$ cat src/rtl/half_gate.sv
// Leaf half adder: combinational sum/carry, a one-cycle registered copy, and
// saturating sum/carry event counters; there is no flow control to stall it.
module half_gate #(
  parameter int unsigned CNT_W = 16
) (
  input  logic             clk,
  input  logic             rst_n,
  input  logic             inA,
  input  logic             inB,
  input  logic             cnt_clr,
  output logic             outS,
  output logic             outC,
  output logic             outS_q,
  output logic             outC_q,
  output logic [CNT_W-1:0] carry_cnt,
  output logic [CNT_W-1:0] sum_cnt
);

  localparam logic [CNT_W-1:0] CNT_MAX = {CNT_W{1'b1}};
  localparam logic [CNT_W-1:0] CNT_ONE = {{(CNT_W-1){1'b0}}, 1'b1};

  logic             sum_q;
  logic             carry_q;
  logic [CNT_W-1:0] carry_cnt_q;
  logic [CNT_W-1:0] carry_cnt_d;
  logic [CNT_W-1:0] sum_cnt_q;
  logic [CNT_W-1:0] sum_cnt_d;

  // Pure gates: must stay valid with the clock stopped and reset held.
  assign outS = inA ^ inB;
  assign outC = inA & inB;

  always_comb begin
    carry_cnt_d = carry_cnt_q;
    sum_cnt_d   = sum_cnt_q;
    if (cnt_clr) begin
      carry_cnt_d = '0;
      sum_cnt_d   = '0;
    end else begin
      if (outC && (carry_cnt_q != CNT_MAX)) carry_cnt_d = carry_cnt_q + CNT_ONE;
      if (outS && (sum_cnt_q != CNT_MAX))   sum_cnt_d   = sum_cnt_q + CNT_ONE;
    end
  end

  always_ff @(posedge clk or negedge rst_n) begin
    if (!rst_n) begin
      sum_q       <= 1'b0;
      carry_q     <= 1'b0;
      carry_cnt_q <= '0;
      sum_cnt_q   <= '0;
    end else begin
      sum_q       <= outS;
      carry_q     <= outC;
      carry_cnt_q <= carry_cnt_d;
      sum_cnt_q   <= sum_cnt_d;
    end
  end

  assign outS_q    = sum_q;
  assign outC_q    = carry_q;
  assign carry_cnt = carry_cnt_q;
  assign sum_cnt   = sum_cnt_q;

endmodule

$ cat config.mk
export PLATFORM = asap7
export DESIGN_NAME = half_gate
export DESIGN_NICKNAME = d
export VERILOG_FILES = /design/src/rtl/half_gate.sv
export SDC_FILE = /design/constraint.sdc
export NUM_CORES = 1
export LEC_CHECK = 0
export BUFFER_PORTS_ARGS = -buffer_cell BUFx2_ASAP7_75t_R
export CELL_PAD_IN_SITES_DETAIL_PLACEMENT = 1
export CELL_PAD_IN_SITES_GLOBAL_PLACEMENT = 1
export CORE_MARGIN = 2
export CORE_UTILIZATION = 44
export CORNER = WC
export DETAILED_ROUTE_END_ITERATION = 8
export GPL_TIMING_DRIVEN = 0
export PLACE_DENSITY = 0.89
export SYNTH_ARGS = -nofsm -noshare
export SYNTH_HDL_FRONTEND = slang
export SYNTH_SLANG_ARGS = --single-unit
$ cat constraint.sdc
# times in ps, capacitances in fF
create_clock -name clk -period 520 [get_ports clk]
set_clock_uncertainty 10 [all_clocks]
set_input_delay 104 -clock clk [delete_from_list [all_inputs] [get_ports clk]]
set_output_delay 104 -clock clk [all_outputs]
set_load 2 [all_outputs]
### Yosys cells after proc, flatten, opt, wreduce, memory -nomap -nowiden

Index checks and enable logic that the tools add are counted.

* word-level logic and storage cells: 18
* flip-flop bits (word level): 34

* reductions and logical operators: 4
* equal/unequal tests: 2
* add/sub/neg operators: 2
* mux-type cells: 4
* bitwise operators: 2

Operators by type and width (count)
* 2-to-1 mux 16 bit: 4
* adder 16 x 1 -> 16 bit, second input constant: 2
* inequality test 16 bit, second input constant: 2
* nonzero test 2 bit: 2
* logical AND 1 bit: 2
* AND 1 bit: 1
* XOR 1 bit: 1

### Longest topological paths before layout

Gate-level depths: netlist (run 1).

* depth after elaboration: 4
* gate-level depth with buffers: 7
* mapped depth without buffers: 6

### Worst setup path after synthesis (run 1)

No wires, ideal clock.

* path kind: flip-flop to flip-flop
* start: reg carry_cnt_q[3] (netlist: carry_cnt[3])
* end: reg carry_cnt_q[14] (netlist: carry_cnt[14])
* cell stages (with the launch flop): 8
* data arrival time: 422.1 ps
* path slack: 55.5 ps
* library setup time: 32.4 ps
* path buffers: 2
* path through: DFFASRHQNx1 OR5x1 BUFx3 OR3x1 OR4x1 NAND2x1 OA211x2 BUFx6f

* longest elaborated chain between the ends: 3
* elaborated cells between the ends (all ways): 6

Ends and longest elaborated chain
* start: declaration: line 24 `logic [CNT_W-1:0] carry_cnt_q;`
* start signal: assignment: line 54 `carry_cnt_q <= carry_cnt_d;`
* adder 16 x 1 -> 16 bit / inequality test 16 bit (equally long branches): line 40 `if (outC && (carry_cnt_q != CNT_MAX)) carry_cnt_d = carry_cnt_q + CNT_ONE;`
* 2-to-1 mux 16 bit / logical AND 1 bit (equally long branches): line 40
* 2-to-1 mux 16 bit / nonzero test 2 bit (equally long branches)

Several ways; a longest one is shown, not always the timed one. The select of a mux whose other input is x is not followed.
A chain may end at the register's enable or synchronous reset.

### Worst setup path after layout (run 1)

* start: reg carry_cnt_q[1] (netlist: carry_cnt[1])
* end: reg carry_cnt_q[14] (netlist: carry_cnt[14])

The elaborated chain is that of the path after synthesis.

==> metrics.csv, run 1 <==
metric;value;unit
outcome;finished, final reports clean;
finalHoldViolCount;0;
setup_viol;0;
dp_cells;328;
drc;0;
dr.pass1.iters;4;
slew_headroom;29.6;%
slew_violations;0;
ant_nets;0;
rsz0062_at_grt;no;
power.density;2560;nW/um2
dpl.hpwl;455;um
ios;41;
cts_inserted_buffers;5;
core;59.2;um2
clk_pin_slew;49;ps
endpoint_kind;flop;
ys_seq_area_share;46.9;%
cp-start-kind;flop;
multiInputGateArea;11.9;um2
clock_path_buffers;2;
start_util;46.4;%
vias;2031;
synthCells;200;
cts_root_buffer;BUFx2;
syn_area_per_cell;0.137;um2
synthFlopType;DFFASRHQNx1;
min_period_over_period;94.5;%
fmax;2030;MHz
overflow;0;
clkPwrFrac;46.2;%
async_flop_share;100;%
dieHeight;11.9;um
clock_latency;77;ps
dieArea;142;um2
grt_first_pass_wirelength;971;um
synth-seq-cells;34;
place_area;33.4;um2
worst-setup-path-type;reg -> reg;
drt_wl_total;597;um
rows;28;
tritoncts;done;
die_w;11.9;um
cts_num_sinks;34;
fin_area;34.2;um2
num_antenna_cells;0;
critPathMaxFanout;6;
cts_setup_buffers;0;
ir_worst_vdd;1.15;mV
required;562;ps
grt_pass1_vias;1953;
fillCellCount;443;
ys_types;26;
grt_usage;5.34;%
nets;284;
cts_hold_buf;0;
p_int;0.0000592;W
swShare;32.1;%
routabilityCongestion;0.545;
comb_power_share;12.6;%
synth_area;27.5;um2
wl_per_cell;1.78;um
net-switching-power;0.0000281;W
tns;0;ps
dp_worst_setup_slack;35.4;ps
fin_cells;336;
worst_ep_arrival_time;534;ps
yosys_warnings;1;
cap_violations;0;
first_iter_violations;65;
avgViaCountPerCell;6.04;
grt_max_degree;35;
finalPower;0.0000877;W
htreeDepth;2;
p_seq_share;41.2;%
portBuffers;39;
timing.final.ws_setup;28.3;ps
seq_area;12.9;um2
p_leak;393;nW
hold_class;in -> reg;
layout-drive-gt1-share;33.2;%
tightest_slew;225;ps
syn2layout_area_growth;24.5;%
min_period;492;ps
post_cts_resized;0;
power by group through the flow:
stage / Clock [W] / Combinational (W) / Sequential, W
3_3_place_gp: 0 / 0.0000109 / 0.0000373
4_1_cts: 0.0000410 / 0.0000111 / 0.0000362
3_5_place_dp: 0 / 0.0000111 / 0.0000373
6_report: 0.0000405 / 0.0000111 / 0.0000361
2_1_floorplan: 0 / 0.00000731 / 0.0000372
5_1_grt: 0.0000428 / 0.0000118 / 0.0000362
per-layer routing:
layer | routed length (um) | track usage [%] | vias to the layer above
M7 | 0 | 0 | -
M6 | 0 | 0 | 0
M5 | 28 | 1.92 | 0
M4 | 62 | 1.90 | 25
M3 | 288 | 10.8 | 114
M2 | 219 | 11.4 | 1128
M1 | - | - | 764
sequential cells by signal, indices dropped and copies added, names as in the netlist:
| signal | cells |
|---|---|
| carry_cnt | 16 |
| outC_q | 1 |
| outS_q | 1 |
| sum_cnt | 16 |
worst paths after layout:
| path | endpoint | slack (ps) | depth (start not counted) | from |
|---|---|---|---|---|
| worst min-delay path | sum_cnt[15]$_DFFE_PN0P_ | 41 | 2 | cnt_clr |
| worst max register to register | carry_cnt[14]$_DFFE_PN0P_ | 28 | 7 | carry_cnt[1]$_DFFE_PN0P_ |
| min in group asynchronous | outC_q$_DFF_PN0_ | 52 | 1 | rst_n |
| worst min register to register | sum_cnt[15]$_DFFE_PN0P_ | 79 | 1 | sum_cnt[15]$_DFFE_PN0P_ |
| max in group asynchronous | sum_cnt[6]$_DFFE_PN0P_ | 393 | 1 | rst_n |
| worst max-delay path | carry_cnt[14]$_DFFE_PN0P_ | 28 | 7 | carry_cnt[1]$_DFFE_PN0P_ |
worst max-delay path, stage by stage, from the launching register on:
cell	delay [ps]
DFFASRHQNx1	126
OR5x1	76
BUFx3	39
OR3x1	59
OR4x1	69
NAND2x1	19
OA211x2	44
BUFx6f	24
cells in the mapped netlist, types with 5 or more instances:
cell type	n	area [um2]
AND2x2	8	0.700
AND3x1	10	0.875
AO21x1	11	0.962
BUFx2	8	0.583
DFFASRHQNx1	34	12.9
INVx1	36	1.57
NAND2x1	11	0.962
NOR2x1	5	0.437
OA211x2	6	0.700
OAI21x1	9	1.05
OR2x2	9	0.787
OR3x1	17	1.49
OR4x1	7	0.714
XNOR2x2	7	1.12
kinds of logic after synthesis:
logic type | count (synthesis) | share of synthesized area (%)
DFF | 34 | 46.9
other | 1 | 0.159
and+or+nand+nor | 73 | 24.7
AOI/OAI and AO/OA | 34 | 13.4
buffers and inverters | 49 | 9.55
xor gates and xnor gates | 9 | 5.36
through the flow:
step / utilization (%) / hold slack (ps)
after floorplan: - / 65.8
after global placement: 56.4 / 79.5
after detailed placement: 56.4 / 78.9
after CTS: 57.8 / 38.5
after global routing: 57.8 / 35.1
final: 57.8 / 41.1
cell type report:
type / count / area share (%)
inverters: 37 / 4.77
plain buffers: 12 / 2.90
clock buffers: 8 / 2.39
tie cells: 34 / 4.35
well taps: 56 / 4.77
repair buffers: 39 / 8.31
flip-flops and latches: 34 / 37.7
multi-input cells: 116 / 34.9
cells in the final DEF, fill, tap and decap left out, types with 3 or more instances in the layout:
| master | count |
|---|---|
| AO21x1 | 11 |
| BUFx2 | 53 |
| OR2x2 | 9 |
| BUFx3 | 3 |
| NOR3x1 | 3 |
| TIEHIx1 | 34 |
| NAND2x1 | 11 |
| NOR2x1 | 5 |
| OR3x1 | 17 |
| OR4x1 | 7 |
| DFFASRHQNx1 | 34 |
| AND2x2 | 8 |
| XNOR2x2 | 7 |
| INVx1 | 36 |
| AOI21x1 | 4 |
| OA211x2 | 6 |
| OAI21x1 | 9 |
| AND3x1 | 10 |
Power figures use the tool's default switching activity.
==> run 2, diff against run 1 <==
Settings changed: GPL_TIMING_DRIVEN 0 to not set.
==> run 2 against run 1 <==
Final area fell by 2.5%. Clock power fell by 28%. First-iteration DRC count fell by 54%. Power fell by 13%. Non-clock buffer count fell by 6. Cell count fell by 2.1%. Setup slack improved by 15 ps. Global-route usage fell by 0.21 points. Sequential share of layout area rose by 0.97 points. Largest cell class unchanged.
==> metrics.csv, run 2 (synthesis results as in run 1) <==
metric;value;unit
drt_wl_total;573;um
multiInputGateArea;11.9;um2
dieArea;142;um2
start_util;46.4;%
route.m4.wl;49;um
ant_nets;0;
required;559;ps
core;59.2;um2
fmax;2100;MHz
finalHoldViolCount;0;
cap_violations;0;
tritoncts;done;
nets;278;
path_cells;OR5x1 > NOR3x1 > AO21x1 > OR3x1 > AND3x1;
wl_per_cell;1.74;um
drc;0;
grt_max_degree;35;
wl_m2;228;um
min_period_over_period;91.7;%
avgViaCountPerCell;5.91;
finalPower;0.0000760;W
grt_pass1_vias;1842;
min_to;sum_cnt[15]$_DFFE_PN0P_;
m3WireLength;270;um
worst_ep_arrival_time;516;ps
cts_setup_buffers;0;
vias;1945;
worst-setup-path-type;reg -> reg;
rrSetupSlack;43;ps
hold_ws;43.2;ps
endpoint_kind;flop;
clk_pin_slew;44;ps
post_cts_resized;0;
rsz0062_at_grt;no;
cp_slowest_cell;DFFASRHQNx1;
rr_endpoint;carry_cnt[5]$_DFFE_PN0P_;
hold_class;in -> reg;
ir_worst_vdd;0.747;mV
portBuffers;40;
seq_area;12.9;um2
slowest_delay;117;ps
cp-start-kind;flop;
htreeDepth;2;
power.density;2280;nW/um2
syn2layout_area_growth;21.4;%
fillCellCount;471;
rows;28;
cts_inserted_buffers;5;
mostFrequentLayoutCells;BUFx2 (52), INVx1 (36), DFFASRHQNx1 (34), TIEHIx1 (34), OR3x1 (17);
grt_usage;5.13;%
clock_latency;76;ps
first_iter_violations;30;
layout-drive-gt1-share;31.5;%
tightest_slew;228;ps
dr.pass1.iters;2;
slew_headroom;28.8;%
critPathMaxFanout;7;
ios;41;
dieHeight;11.9;um
cts_num_sinks;34;
p_leak;367;nW
r2r-start;carry_cnt[2]$_DFFE_PN0P_;
routabilityCongestion;0.540;
min_period;477;ps
die_w;11.9;um
clock_path_buffers;2;
layout_commonest_cell;BUFx2;
cts_root_buffer;BUFx2;
outcome;finished, final reports clean;
r2r_cells;5;
path_buf_inv;0;
crit_family;simple AND/OR/NAND/NOR gates;
num_antenna_cells;0;
tns;0;ps
grt_first_pass_wirelength;936;um
dpl.hpwl;440;um
cts_hold_buf;0;
overflow;0;
setup_viol;0;
slew_violations;0;
hold_depth;2;
min_from;cnt_clr;
[run 2: through the flow]
| step | cells | setup WS [ps] | util (%) | area, um2 |
|---|---|---|---|---|
| floorplan | 233 | 55.5 | - | 28.9 |
| global placement | 322 | 40.5 | 55.5 | 32.8 |
| detailed placement | 322 | 36.0 | 55.5 | 32.8 |
| CTS | 329 | 44.9 | 56.4 | 33.4 |
| global route | 329 | 26.5 | 56.4 | 33.4 |
| finish | 329 | 43.3 | 56.4 | 33.4 |
[run 2: report_power, final]
group,switching [W],internal (W),total [W]
logic,0.00000715,0.00000355,0.0000110
registers,0.000000720,0.0000351,0.0000359
clock network,0.0000185,0.0000106,0.0000291
[run 2: area by class of cell]
type	instances	share of cell area [%]
Sequential cell	34	38.6
Multi-Input combinational cell	116	35.8
Timing Repair Buffer	45	9.83
Inverter	37	4.90
Tap cell	56	4.90
Tie cell	34	4.46
Clock buffer	7	1.53
[run 2: per-layer routing]
metal | vias up | global-route usage [%] | share of wire (%)
M7 | - | 0 | 0
M6 | 0 | 0 | 0
M5 | 0 | 1.77 | 4.2
M4 | 27 | 2.04 | 8.6
M3 | 94 | 9.68 | 47
M2 | 1072 | 11.6 | 40
M1 | 752 | - | -
[run 2: worst max path at each step]
| stage | to | cells past startpoint | slack [ps] | startpoint |
|---|---|---|---|---|
| finish | carry_cnt[5]$_DFFE_PN0P_ | 5 | 43 | carry_cnt[2]$_DFFE_PN0P_ |
| global route | carry_cnt[5]$_DFFE_PN0P_ | 5 | 27 | carry_cnt[2]$_DFFE_PN0P_ |
| CTS | carry_cnt[5]$_DFFE_PN0P_ | 5 | 45 | carry_cnt[2]$_DFFE_PN0P_ |
| detailed placement | sum_cnt[13]$_DFFE_PN0P_ | 6 | 36 | inA |
| global placement | sum_cnt[13]$_DFFE_PN0P_ | 6 | 41 | inA |
| floorplan | carry_cnt[14]$_DFFE_PN0P_ | 7 | 55 | carry_cnt[3]$_DFFE_PN0P_ |
==> run 3, diff against run 2 <==
Settings changed: CORE_UTILIZATION 44 to 45, PLACE_DENSITY 0.89 to 0.91.
Clock period 520 ps to 610 ps, I/O delays scaled along.
==> run 3 against run 2 <==
First-iteration DRC count is 63% higher. Flip-flop and latch count stayed put. Global-route usage is 0.17 points lower. Non-clock buffer count is 5 lower. Critical path depth stayed put. Routed wire length is 2.4% lower. Sequential share of layout area is 0.34 points higher. Die area is 1.5% lower. Final area is 0.87% lower. Critical path type unchanged.
==> metrics.csv, run 3 (synthesis results as in run 1) <==
metric;value;unit
ir_worst_vdd;0.672;mV
hold_depth;2;
post_cts_resized;0;
required;650;ps
portBuffers;40;
min_from;cnt_clr;
overflow;0;
place_area;32.5;um2
cp_slowest_cell;DFFASRHQNx1;
num_antenna_cells;0;
cts_hold_buf;0;
start_util;47.1;%
die_w;11.8;um
rsz0062_at_grt;no;
wl_per_cell;1.72;um
setup_viol;0;
mostFrequentLayoutCells;BUFx2 (47), INVx1 (36), DFFASRHQNx1 (34), TIEHIx1 (34), OR3x1 (17);
crit_family;simple AND/OR/NAND/NOR gates;
drt_wl_total;559;um
min_period;477;ps
grt_max_degree;35;
cts_setup_buffers;0;
m3WireLength;268;um
outcome;finished, final reports clean;
avgViaCountPerCell;6.09;
htreeDepth;2;
fin_area;33.1;um2
min_period_over_period;78.3;%
clock_path_buffers;2;
clk_pin_slew;50;ps
cap_violations;0;
endpoint_kind;flop;
drc;0;
startpoint;carry_cnt[1]$_DFFE_PN0P_;
core;58.4;um2
dpl.hpwl;421;um
finalHoldViolCount;0;
cts_num_sinks;34;
fmax;2090;MHz
hold_ws;62.7;ps
wl_m2;223;um
rows;28;
cts_inserted_buffers;5;
slew_headroom;26.6;%
hold_class;in -> reg;
worst-setup-path-type;reg -> reg;
tightest_slew;235;ps
cp.depth;5;
tns;0;ps
power.density;2000;nW/um2
r2r_cells;5;
critPathMaxFanout;7;
cts_root_buffer;BUFx2;
path_buf_inv;0;
r2r-start;carry_cnt[1]$_DFFE_PN0P_;
first_iter_violations;49;
vias;1980;
slew_violations;0;
slowest_delay;126;ps
clock_latency;76;ps
dp_cells;317;
ant_nets;0;
dieHeight;11.8;um
tritoncts;done;
p_leak;361;nW
layout-drive-gt1-share;30.5;%
path_cells;OR5x1 > NOR3x1 > AO21x1 > XNOR2x2 > AND2x2;
dr.pass1.iters;3;
grt_usage;4.96;%
grt_first_pass_wirelength;900;um
cp-start-kind;flop;
worst_ep_arrival_time;518;ps
dieArea;140;um2
fillCellCount;444;
timing.final.ws_setup;133;ps
nets;273;
routabilityCongestion;0.527;
layout_commonest_cell;BUFx2;
dp_worst_setup_slack;106;ps
route.m4.wl;47;um
syn2layout_area_growth;20.3;%
fin_cells;325;
ios;41;
grt_pass1_vias;1852;
==> run 3: power breakdown <==
group | leakage (nW) | switching [W] | total [W] | internal (W)
clock network | 7.66 | 0.0000166 | 0.0000262 | 0.00000956
registers | 62.8 | 0.000000795 | 0.0000308 | 0.0000299
logic | 291 | 0.00000586 | 0.00000903 | 0.00000288
==> run 3: final cells by class <==
| cell class | instances | area, um2 | area share (%) |
|---|---|---|---|
| clock buffers | 7 | 0.510 | 1.54 |
| tie cells | 34 | 1.49 | 4.50 |
| flip-flops and latches | 34 | 12.9 | 39.0 |
| clock inverters | 1 | 0.0729 | 0.220 |
| well taps | 56 | 1.63 | 4.94 |
| repair buffers | 40 | 2.92 | 8.82 |
| multi-input cells | 116 | 11.9 | 36.1 |
| inverters | 37 | 1.63 | 4.94 |
==> run 3: layer usage <==
metal  vias to the layer above  GRT usage (%)  part of all wire, %
M1                         743              -                    -
M3                          88           9.83                   48
M2                        1125           11.0                   40
M6                           0              0                    0
M5                           0           1.37                  3.6
M4                          24           2.05                  8.4
M7                           -              0                    0
==> run 3: final timing paths <==
kind                       slack [ps]                       end
max in group asynchronous         456   sum_cnt[15]$_DFFE_PN0P_
min                                63   sum_cnt[15]$_DFFE_PN0P_
min reg2reg                        80   sum_cnt[15]$_DFFE_PN0P_
min in group asynchronous          72          outC_q$_DFF_PN0_
max                               133  carry_cnt[0]$_DFFE_PN0P_
max reg2reg                       133  carry_cnt[0]$_DFFE_PN0P_
==> run 3: per-stage QoR <==
step | total power [W] | util, %
final | 0.0000660 | 56.6
after global routing | 0.0000689 | 56.6
after CTS | 0.0000665 | 56.6
after detailed placement | 0.0000408 | 55.6
after global placement | 0.0000408 | 55.6
after floorplan | 0.0000380 | -
